**src/rtl/llr_hard_decision_qber_est.sv**
```systemverilog
// llr_hard_decision_qber_est: hard-decides posterior LLRs, counts corrections per frame and maps the frame QBER to a LUT index
//  clk, rst                 rising-edge clock, synchronous active-high reset
//  in_valid/in_ready        input handshake for llr_in (signed Q5.10) and xi_in (raw received bit)
//  bit_valid/bit_out/bit_flip  registered hard decision and correction flag, one pulse per accepted beat
//  qber_valid/err_count/qber_sel  per-frame pulse with held correction count and QBER index 0..10
module llr_hard_decision_qber_est #(
   parameter int LLR_W     = 15,
   parameter int FRAME_LEN = 1024,
   parameter int CNT_W     = $clog2(FRAME_LEN + 1)
) (
   input  logic             clk,
   input  logic             rst,
   input  logic             in_valid,
   output logic             in_ready,
   input  logic [LLR_W-1:0] llr_in,
   input  logic             xi_in,
   output logic             bit_valid,
   output logic             bit_out,
   output logic             bit_flip,
   output logic             qber_valid,
   output logic [CNT_W-1:0] err_count,
   output logic [3:0]       qber_sel
);
   localparam int CW = CNT_W + 8;
   typedef enum logic [1:0] {ACCUM, EVAL, DONE} state_t;
   state_t state, state_n;
   logic [CNT_W-1:0] bit_cnt, err_cnt, err_reg;
   logic [3:0] k;
   logic [4:0] mult;
   logic [CW-1:0] lhs, rhs;
   logic xfer, flip, last, hit;
   assign in_ready = state == ACCUM;
   assign xfer = in_valid & in_ready;
   assign flip = llr_in[LLR_W-1] ^ xi_in;
   assign last = bit_cnt == CNT_W'(FRAME_LEN - 1);
   // (2k+3) as {k,1} + 2; both products fit CW bits without truncation
   assign mult = {k, 1'b1} + 5'd2;
   assign lhs = CW'(err_reg) * CW'(200);
   assign rhs = CW'(mult) * CW'(FRAME_LEN);
   assign hit = lhs < rhs;
   always_comb begin
      state_n = state == ACCUM ? (xfer && last ? EVAL : ACCUM)
              : state == EVAL  ? (hit || k == 4'd10 ? DONE : EVAL)
              : ACCUM;
   end
   // k stops advancing on the first hit or at 10, so it already equals the clamped index at DONE
   always_ff @(posedge clk) begin
      if (rst) begin
         state      <= ACCUM;
         bit_cnt    <= '0;
         err_cnt    <= '0;
         err_reg    <= '0;
         k          <= '0;
         bit_valid  <= 1'b0;
         bit_out    <= 1'b0;
         bit_flip   <= 1'b0;
         qber_valid <= 1'b0;
         err_count  <= '0;
         qber_sel   <= '0;
      end else begin
         state      <= state_n;
         bit_valid  <= xfer;
         qber_valid <= state == DONE;
         if (xfer) begin
            bit_out  <= llr_in[LLR_W-1];
            bit_flip <= flip;
            bit_cnt  <= last ? '0 : bit_cnt + CNT_W'(1);
            err_cnt  <= last ? '0 : err_cnt + CNT_W'(flip);
         end
         if (xfer && last) begin
            err_reg <= err_cnt + CNT_W'(flip);
            k       <= '0;
         end
         if (state == EVAL && !hit && k != 4'd10) k <= k + 4'd1;
         if (state == DONE) begin
            qber_sel  <= k;
            err_count <= err_reg;
         end
      end
   end
endmodule

```
**config.mk**
```make
export PLATFORM = ihp-sg13g2
export DESIGN_NAME = llr_hard_decision_qber_est
export DESIGN_NICKNAME = d
export VERILOG_FILES = /design/src/rtl/llr_hard_decision_qber_est.sv
export SDC_FILE = /design/constraint.sdc
export NUM_CORES = 1
export LEC_CHECK = 0
export BUFFER_PORTS_ARGS = -buffer_cell sg13g2_buf_4
export CAP_MARGIN = 30
export CORE_MARGIN = 35
export CORE_UTILIZATION = 38
export CTS_CLUSTER_DIAMETER = 120
export CTS_CLUSTER_SIZE = 6
export DETAILED_ROUTE_END_ITERATION = 12
export PLACE_DENSITY = 0.53
export SYNTH_ARGS = -nofsm -noshare
export SYNTH_HDL_FRONTEND = slang
export SYNTH_SLANG_ARGS = --single-unit
```
**constraint.sdc**
```tcl
create_clock -name clk -period 5.1 [get_ports clk]
set_input_delay 0 -clock clk [delete_from_list [all_inputs] [get_ports clk]]
set_output_delay 0 -clock clk [all_outputs]
set_load 0.01 [all_outputs]
```
==> flow_summary.ini, run 1 <==
[run_status]
status = finished with violations
violations = max-fanout violations

[die]
dieHeight_um = 213
core.rowCount = 37
taps = 0
ios = 39
dieArea_um2 = 45400
die_w_um = 213
initial_core_util = 0.389
core_region_area_um2 = 20000

[sta]
period_minus_slack_ps = 3110
max_freq_mhz = 321
hold_viol_final = 0
period_share = 0.611
drv_fanout = 1
worst_pin_slew_ps = 534
slew_violations = 0
skew_ps = 5.01
fin_setup_tns_ps = 0
slew_headroom = 0.787
setup_viol = 0
rsz0062_at_grt = no

[finish]
final_cell_mix = nand2_1 (72), nor2_1 (69), dfrbpq_1 (58), tiehi (58), o21ai_1 (44)
antenna_cells = 0
layoutNonFillerInstCount = 666
drive_gt1_frac = 0.0706
fill_cells = 1270
final_core_util = 0.455
num-nets-final = 681
area_growth_pct = 16.9
final_common_cell = nand2_1

[global_route]
grt.overflow.total = 0
grt_max_degree = 17
grt_pass1_wl_um = 23200
globalRouteTotalUtil = 0.0427
antenna_found_initial = 0
first_global_vias = 3851

[setup_path]
reg2reg_to = k[3]
crit_chain = buf_1 > buf_1 > buf_1 > inv_1 > mux2_1 > xnor2_1 > xnor2_1 > nor4_1 > o21ai_1 > a221oi_1 > nand2_1 > or4_1 > a221oi_1 > o21ai_1 > o21ai_1
reg2regPathDepth = 15
reg2reg_setup_slack_ps = 1990
worstPathMaxFanout = 8
cp.depth = 15
path_buf_inv = 4
startpoint_type = flop
slowest_stage = a221oi_1
crit_start = err_reg[6]
path_class = flop to flop
critPathCaptureType = flop
arrival_ps = 3270
reg2reg_from = err_reg[6]
cp.required_ps = 5250
critPathCapture = k[3]
cpLargestDelayFamily = compound AO/OA/AOI/OAI gates
slowest_delay_ps = 460

[drt]
drc_errors = 0
wirelength_um = 14200
wire_per_inst_um = 21.3
vias_per_cell = 5.71
via_count = 3805
first_pass_iters = 4
drt_iter0_markers = 188
antenna_left = 0

[clock_tree]
cts_tree = built
numCtsBuffers = 17
path_clk_slew_ps = 30
clockBufferDepth = 2
cts_htree_levels = 4
clk_latency_ps = 290
cts_root_buffer = buf_8
cts_sinks = 58
postCtsResizedCells = 0

[synthesis]
netlist_instances = 568
ys_ff_latch = 58
synth-main-ff-cell = dfrbpq_1
yosys_warnings = 1
yosysSeqAreaShare = 0.365
avgSynthCellArea_um2 = 13.7
ys_types = 35
syn-cell-area_um2 = 7790

[job]
max_cap_viol_count = 0

[power]
total_leakage_power_nw = 718
p_total_mw = 1.30
ir_worst_vdd_mv = 8.18
p_per_area_nw_per_um2 = 142

[placed_design]
dpl.cell_count = 641
place.gp.congestion = 0.478
port_buffers = 24
hpwl_um = 11400

[min_path]
hp-class = primary input to flop
-- how the worst min path moves through the flow --
stage | startpoint | end | slack [ps] | depth (start not counted)
2_1_floorplan | llr_in[14] | bit_out | 110 | 2
3_3_place_gp | rst | err_cnt[9] | 180 | 2
3_5_place_dp | rst | err_cnt[6] | 180 | 2
4_1_cts | in_valid | bit_valid | 30 | 3
5_1_grt | in_valid | bit_valid | 60 | 3
6_report | in_valid | bit_valid | 30 | 3
-- cells in the mapped netlist, drive strengths merged, types with 16 or more instances --
cell    instances  area share
a22oi          19       0.026
nor2           69       0.064
nand2b         24       0.030
a21oi          37       0.044
nand2          73       0.069
dfrbpq         58        0.36
xnor2          35       0.065
and2           17       0.020
nor2b          16       0.019
nor3           17       0.020
buf            51       0.073
o21ai          44       0.051
inv            19       0.014
-- cell type report --
type | count | area (um^2) | share of cell area
clock buffer | 17 | 749 | 0.0823
sequential | 58 | 2840 | 0.312
clock inverter | 6 | 32.7 | 0.00359
timing repair buffer | 69 | 693 | 0.0761
tie | 58 | 421 | 0.0462
multi-input combinational | 439 | 4260 | 0.468
inverter | 19 | 105 | 0.0116
-- layer usage --
metal	part of all wire	track usage	vias up	wire length [um]
Metal4	0.016	0.000192	0	223
Metal1	-	-	2095	-
Metal5	0	0	-	0
Metal2	0.57	0.111	1658	8100
Metal3	0.41	0.0646	52	5870
-- worst register-to-register path, stage delays in order, from the launching register on --
cell and delay [ps]:
dfrbpq_1 200, buf_1 160, buf_1 160, buf_1 190, inv_1 130, mux2_1 180, xnor2_1 130, xnor2_1 210
nor4_1 220, o21ai_1 80, a221oi_1 150, nand2_1 70, or4_1 210, a221oi_1 460, o21ai_1 280, o21ai_1 140
-- cells by family (layout without fill, tap and decap cells) --
| logic type | count (synthesis) | in the layout | synth area share |
|---|---|---|---|
| and+or+nand+nor | 269 | 269 | 0.295 |
| AOI/OAI and AO/OA | 117 | 117 | 0.151 |
| buffers and inverters | 70 | 111 | 0.0867 |
| DFF | 58 | 58 | 0.365 |
| xor gates and xnor gates | 49 | 49 | 0.0914 |
| muxes | 4 | 4 | 0.00932 |
| other | 1 | 58 | 0.000932 |
-- report_power, final --
group,switching [mW],internal (mW)
Clock,0.174,0.472
Combinational,0.0180,0.00932
Sequential,0.00223,0.621
Total,0.194,1.10
-- per-stage QoR --
stage | hold slack, ps | instance area, um^2 | worst slack (ps)
after floorplan | 106 | 8200 | 3030
after global placement | 175 | 8290 | 2000
after detailed placement | 181 | 8290 | 1970
after CTS | 30.6 | 9100 | 1970
after global routing | 59.6 | 9100 | 1650
final | 25.7 | 9100 | 1990
-- what timing repair did --
action / 4_1_cts / 5_1_grt
hold endpoints to repair: 5 / 0
setup buffers: 0 / 0
setup endpoints to repair: 0 / 0
hold buffers: 2 / 0
(Power assumes the default switching activity.)
==> run 2: changes to the inputs <==
- ABC_AREA: default -> 1
- PLACE_DENSITY: 0.53 -> 0.54
- clock period: 5.1 -> 2.9 ns (I/O delays scaled with it)
==> flow_summary.ini, run 2 <==
[finish]
area_growth_pct = 15.4
antenna_cells = 0
num-nets-final = 598
final_common_cell = nand2_1
drive_gt1_frac = 0.185
final_cell_mix = nand2_1 (74), dfrbpq_1 (58), tiehi (58), a21oi_1 (51), inv_1 (41)
layoutNonFillerInstCount = 583

[setup_path]
path_class = flop to flop
reg2reg_setup_slack_ps = 890
reg2regPathDepth = 20
crit_chain = nand2_2 > nand2_1 > nand3_1 > nand2_2 > nand2_2 > nand2_2 > inv_2 > nand2_2 > nand2_2 > nor2_2 > nor2b_1 > a21oi_2 > nand2_2 > nand2_2 > nand2_1 > nor2_2 > nand3_1 > nand3_1 > a21oi_2 > nor2b_2
reg2reg_from = err_reg[4]
cp_common_cell = nand2_2
arrival_ps = 2220
slowest_stage = dfrbpq_1
worstPathMaxFanout = 8
startpoint_type = flop
cpLargestDelayFamily = simple AND/OR/NAND/NOR gates
slowest_delay_ps = 340
cp.required_ps = 3110
critPathCaptureType = flop
path_buf_inv = 1
reg2reg_to = k[0]

[placed_design]
dpl.cell_count = 557
port_buffers = 24
place.gp.congestion = 0.484
hpwl_um = 9070
dpl_worst_slack_ps = 872

[synthesis]
synth.most_common_cell = nand2_1
netlist_instances = 479
synth-main-ff-cell = dfrbpq_1
synth_top_area_share = 0.420
syn-cell-area_um2 = 6760
ys_ff_latch = 58
yosys_warnings = 1
ys_types = 31
post-synth-top-area-cell = dfrbpq_1
netlist_top_cells_area = dfrbpq_1 (42%), nand2_1 (7.9%), a21oi_1 (6.8%)
synth_compound_area_frac = 0.134
synth.mux.area_fraction = 0
yosysSeqAreaShare = 0.420
synthXorXnorAreaFrac = 0.0515
avgSynthCellArea_um2 = 14.1
synth-simple-area-share = 0.298
synth_comb_area_leader = simple AND/OR/NAND/NOR gates
synthTopCellsByCount = nand2_1 (74), dfrbpq_1 (58), a21oi_1 (51)

[clock_tree]
cts_htree_levels = 4
clk_latency_ps = 330
cts_tree = built
cts_root_buffer = buf_4
postCtsResizedCells = 0
cts_sinks = 58
clockBufferDepth = 2
path_clk_slew_ps = 30
numCtsBuffers = 17
cts_setup_buffers = 0

[sta]
period_minus_slack_ps = 2010
period_share = 0.694
fin_setup_tns_ps = 0
max_freq_mhz = 497
hold_viol_final = 0
skew_ps = 3.67
rsz0062_at_grt = no
setup_viol = 0
slew_headroom = 0.898
drv_fanout = 1
worst_pin_slew_ps = 255
fin_ws_ps = 889
slew_violations = 0

[die]
die_w_um = 203
ios = 39
core.rowCount = 34
taps = 0
core_region_area_um2 = 17100
dieHeight_um = 203
initial_core_util = 0.396
dieArea_um2 = 41400

[drt]
antenna_left = 0
wirelength_um = 11400
via_count = 3012
wire_per_inst_um = 19.5
vias_per_cell = 5.17
drt_iter0_markers = 85
drc_errors = 0
first_pass_iters = 4

[global_route]
grt.overflow.total = 0
grt_max_degree = 17
antenna_found_initial = 0
first_global_vias = 3198
grt_pass1_wl_um = 18700
globalRouteTotalUtil = 0.0384

[run_status]
violations = max-fanout violations
status = finished with violations

[min_path]
hold_depth = 5
worstHoldEndpoint = bit_cnt[2]
hold_start = in_valid
hp-class = primary input to flop

[job]
max_cap_viol_count = 0

[power]
ir_worst_vdd_mv = 6.30
p_per_area_nw_per_um2 = 231
total_leakage_power_nw = 605
[run 2: cell count changes in the layout (fill, tap and decap cells not counted), sizes merged, moves of 8 or more]
cell | before | now
and2 | 17 | 2
nand2 | 73 | 113
a221oi | 9 | 0
a21oi | 37 | 58
buf | 84 | 60
inv | 25 | 53
a22oi | 19 | 0
nor4 | 15 | 1
a21o | 8 | 0
nand2b | 24 | 6
xnor2 | 35 | 15
nor2 | 69 | 40
nand3 | 13 | 34
[run 2: worst max path at each step]
stage | startpoint | endpoint | slack (ps) | cells past startpoint
floorplan | err_reg[5] | k[0] | 1230 | 18
global placement | err_reg[4] | k[0] | 920 | 20
detailed placement | err_reg[4] | state[1] | 870 | 19
CTS | err_reg[4] | state[1] | 850 | 19
global route | err_reg[4] | state[1] | 660 | 17
finish | err_reg[4] | k[0] | 890 | 20
[run 2: metrics by stage]
| stage | hold slack, ps | util | instance area, um^2 | power, mW |
|---|---|---|---|---|
| global placement | 174 | 0.429 | 7330 | 1.15 |
| global route | 64.6 | 0.456 | 7800 | 1.87 |
| detailed placement | 175 | 0.429 | 7330 | 1.15 |
| finish | 56.4 | 0.456 | 7800 | 1.80 |
| CTS | 52.9 | 0.456 | 7800 | 1.82 |
| floorplan | 141 | - | 7170 | 1.13 |
[run 2: cells by family after synthesis]
logic type | after synthesis
compound gates | 96
buf+inv | 69
xor+xnor | 24
other cells | 1
flops | 58
simple gates | 231
[run 2: worst register-to-register path, delay by kind of cell (launching register included)]
family	cells	stage delay, ps
and+or+nand+nor	17	1330
DFF	1	340
AOI/OAI and AO/OA	2	190
buffers and inverters	1	30
[run 2: per-layer routing]
metal,GRT usage,vias up,routed length [um]
Metal1,-,1740,-
Metal2,0.0981,1261,6570
Metal3,0.0594,11,4750
Metal4,0,0,76
Metal5,0,-,0
[run 2: report_power, final]
part / total, mW / switching, mW / internal, mW
registers: 1.09 / 0.00243 / 1.09
clock network: 0.665 / 0.244 / 0.421
logic: 0.0448 / 0.0297 / 0.0150
[run 2: final cells by class]
type,count,area (um^2)
multi-input cells,351,3270
clock buffers,17,392
flip-flops and latches,58,2840
tie cells,58,421
fillers,1091,9290
inverters,47,307
clock inverters,6,32.7
repair buffers,46,535
[run 2: repair_timing]
item,CTS,global route
endpoints found under the setup margin,0,0
endpoints found under the hold margin,6,0
hold buffers,3,0
==> run 3: changes to the inputs <==
- ABC_AREA: 1 -> 0
- PLACE_DENSITY: 0.54 -> 0.53
- clock period: 2.9 -> 1.95 ns (I/O delays scaled with it)
==> flow_summary.ini, run 3 (same netlist as run 1, synthesis figures left out) <==
[run_status]
status = finished with violations
violations = max-fanout violations, negative setup slack

[min_path]
worstHoldEndpoint = bit_flip
hold_start = in_valid
hold_depth = 4
hp-class = primary input to flop

[sta]
worst_hold_slack_ps = 84.1
slew_violations = 0
fin_ws_ps = -256
period_minus_slack_ps = 2210
drv_fanout = 1
fin_setup_tns_ps = -1370
setup_viol = 6
rsz0062_at_grt = yes
skew_ps = 8.96
worst_pin_slew_ps = 390
hold_viol_final = 0
slew_headroom = 0.845
max_freq_mhz = 453
period_share = 1.13

[die]
core.rowCount = 37
taps = 0
initial_core_util = 0.389
die_w_um = 213
ios = 39
dieHeight_um = 213
core_region_area_um2 = 20000
dieArea_um2 = 45400

[setup_path]
arrival_ps = 2370
slowest_stage = dfrbpq_2
reg2reg_to = k[0]
worstPathMaxFanout = 7
startpoint_type = flop
reg2reg_setup_slack_ps = -260
critPathCaptureType = flop
reg2regPathDepth = 17
reg2reg_from = err_reg[4]
cpLargestDelayFamily = compound AO/OA/AOI/OAI gates
crit_chain = buf_1 > nand2_1 > mux2_1 > xnor2_1 > buf_1 > a21oi_1 > buf_1 > a221oi_1 > o21ai_1 > nand3_1 > nand2_1 > or4_1 > a221oi_1 > buf_2 > o21ai_1 > buf_2 > o21ai_1
path_buf_inv = 5
slowest_delay_ps = 230
path_class = flop to flop
cp.required_ps = 2120

[finish]
area_growth_pct = 30.9
num-nets-final = 794
final_core_util = 0.509
antenna_cells = 0
drive_gt1_frac = 0.125
multi_input_area_um2 = 4350
final_cell_mix = buf_1 (124), nand2_1 (72), nor2_1 (69), tiehi (58), dfrbpq_1 (52)
fill_cells = 1206
ff_latch_area_um2 = 2850
final_common_cell = buf_1

[clock_tree]
clockBufferDepth = 2
cts_htree_levels = 4
cts_root_buffer = buf_8
cts_sinks = 58
clk_latency_ps = 290
numCtsBuffers = 17
cts_tree = built
path_clk_slew_ps = 30

[power]
share_comb_of_total_power = 0.022
p_per_area_nw_per_um2 = 334
switching_share = 0.153
intPower_mw = 2.88
ir_worst_vdd_mv = 6.98
p_total_mw = 3.41
seqPwrFrac = 0.479
total_leakage_power_nw = 663
pwr-share-clk = 0.499
p_switching_mw = 0.521

[placed_design]
port_buffers = 24
hpwl_um = 12800
place.gp.congestion = 0.483
dpl_worst_slack_ps = -339

[drt]
via_count = 4263
drt_iter0_markers = 183
wirelength_um = 16000
vias_per_cell = 5.47
antenna_left = 0
first_pass_iters = 4
drc_errors = 0
wire_per_inst_um = 20.6

[global_route]
first_global_vias = 4245
grt.overflow.total = 0
grt_max_degree = 17
grt_pass1_wl_um = 25500
antenna_found_initial = 0
globalRouteTotalUtil = 0.0476

[job]
max_cap_viol_count = 0
run 3: power by group through the flow:
stage | clock network, mW | logic [mW] | registers, mW
floorplan | 0 | 0.0460 | 1.64
finish | 1.70 | 0.0753 | 1.63
detailed placement | 0 | 0.0707 | 1.64
global route | 1.79 | 0.0861 | 1.63
global placement | 0 | 0.0692 | 1.64
CTS | 1.74 | 0.0741 | 1.63
run 3: tightest hold or removal path: cells and delay by family:
kind / cells / cell delay [ps]
and+or+nand+nor: 3 / 280
buffers and inverters: 1 / 60
run 3: area by class of cell:
| type | instances | area share |
|---|---|---|
| Tie cell | 58 | 0.0413 |
| Timing Repair Buffer | 182 | 0.165 |
| Clock buffer | 17 | 0.0735 |
| Clock inverter | 6 | 0.00320 |
| Multi-Input combinational cell | 439 | 0.427 |
| Inverter | 19 | 0.0103 |
| Sequential cell | 58 | 0.280 |
run 3: per-stage QoR:
stage          area (um^2)  cells
6_report             10200    779
5_1_grt              10200    779
4_1_cts              10000    769
3_5_place_dp          9060    734
3_3_place_gp          9060    734
2_1_floorplan         8240    625
run 3: routing by layer:
| metal | share of wire | wire length [um] | GRT usage |
|---|---|---|---|
| Metal2 | 0.56 | 9010 | 0.124 |
| Metal3 | 0.41 | 6580 | 0.0721 |
| Metal4 | 0.028 | 446 | 0 |
| Metal5 | 0 | 0 | 0 |
run 3: timing repair:
item / CTS / global route
setup buffers: 11 / 10
pin swaps: 20 / 22
endpoints found under the setup margin: 6 / 7
hold buffers: 2 / 0
resized for setup: 16 / 15
hold endpoints to repair: 5 / 0
run 3: worst max-delay path by stage:
| stage | start | to | slack (ps) | depth (start not counted) |
|---|---|---|---|---|
| finish | err_reg[4] | k[0] | -260 | 17 |
| global route | err_reg[4] | k[0] | -410 | 17 |
| CTS | err_reg[5] | k[0] | -220 | 18 |
| detailed placement | err_reg[9] | k[0] | -340 | 13 |
| global placement | err_reg[9] | k[1] | -290 | 13 |
| floorplan | err_reg[4] | k[0] | -100 | 16 |
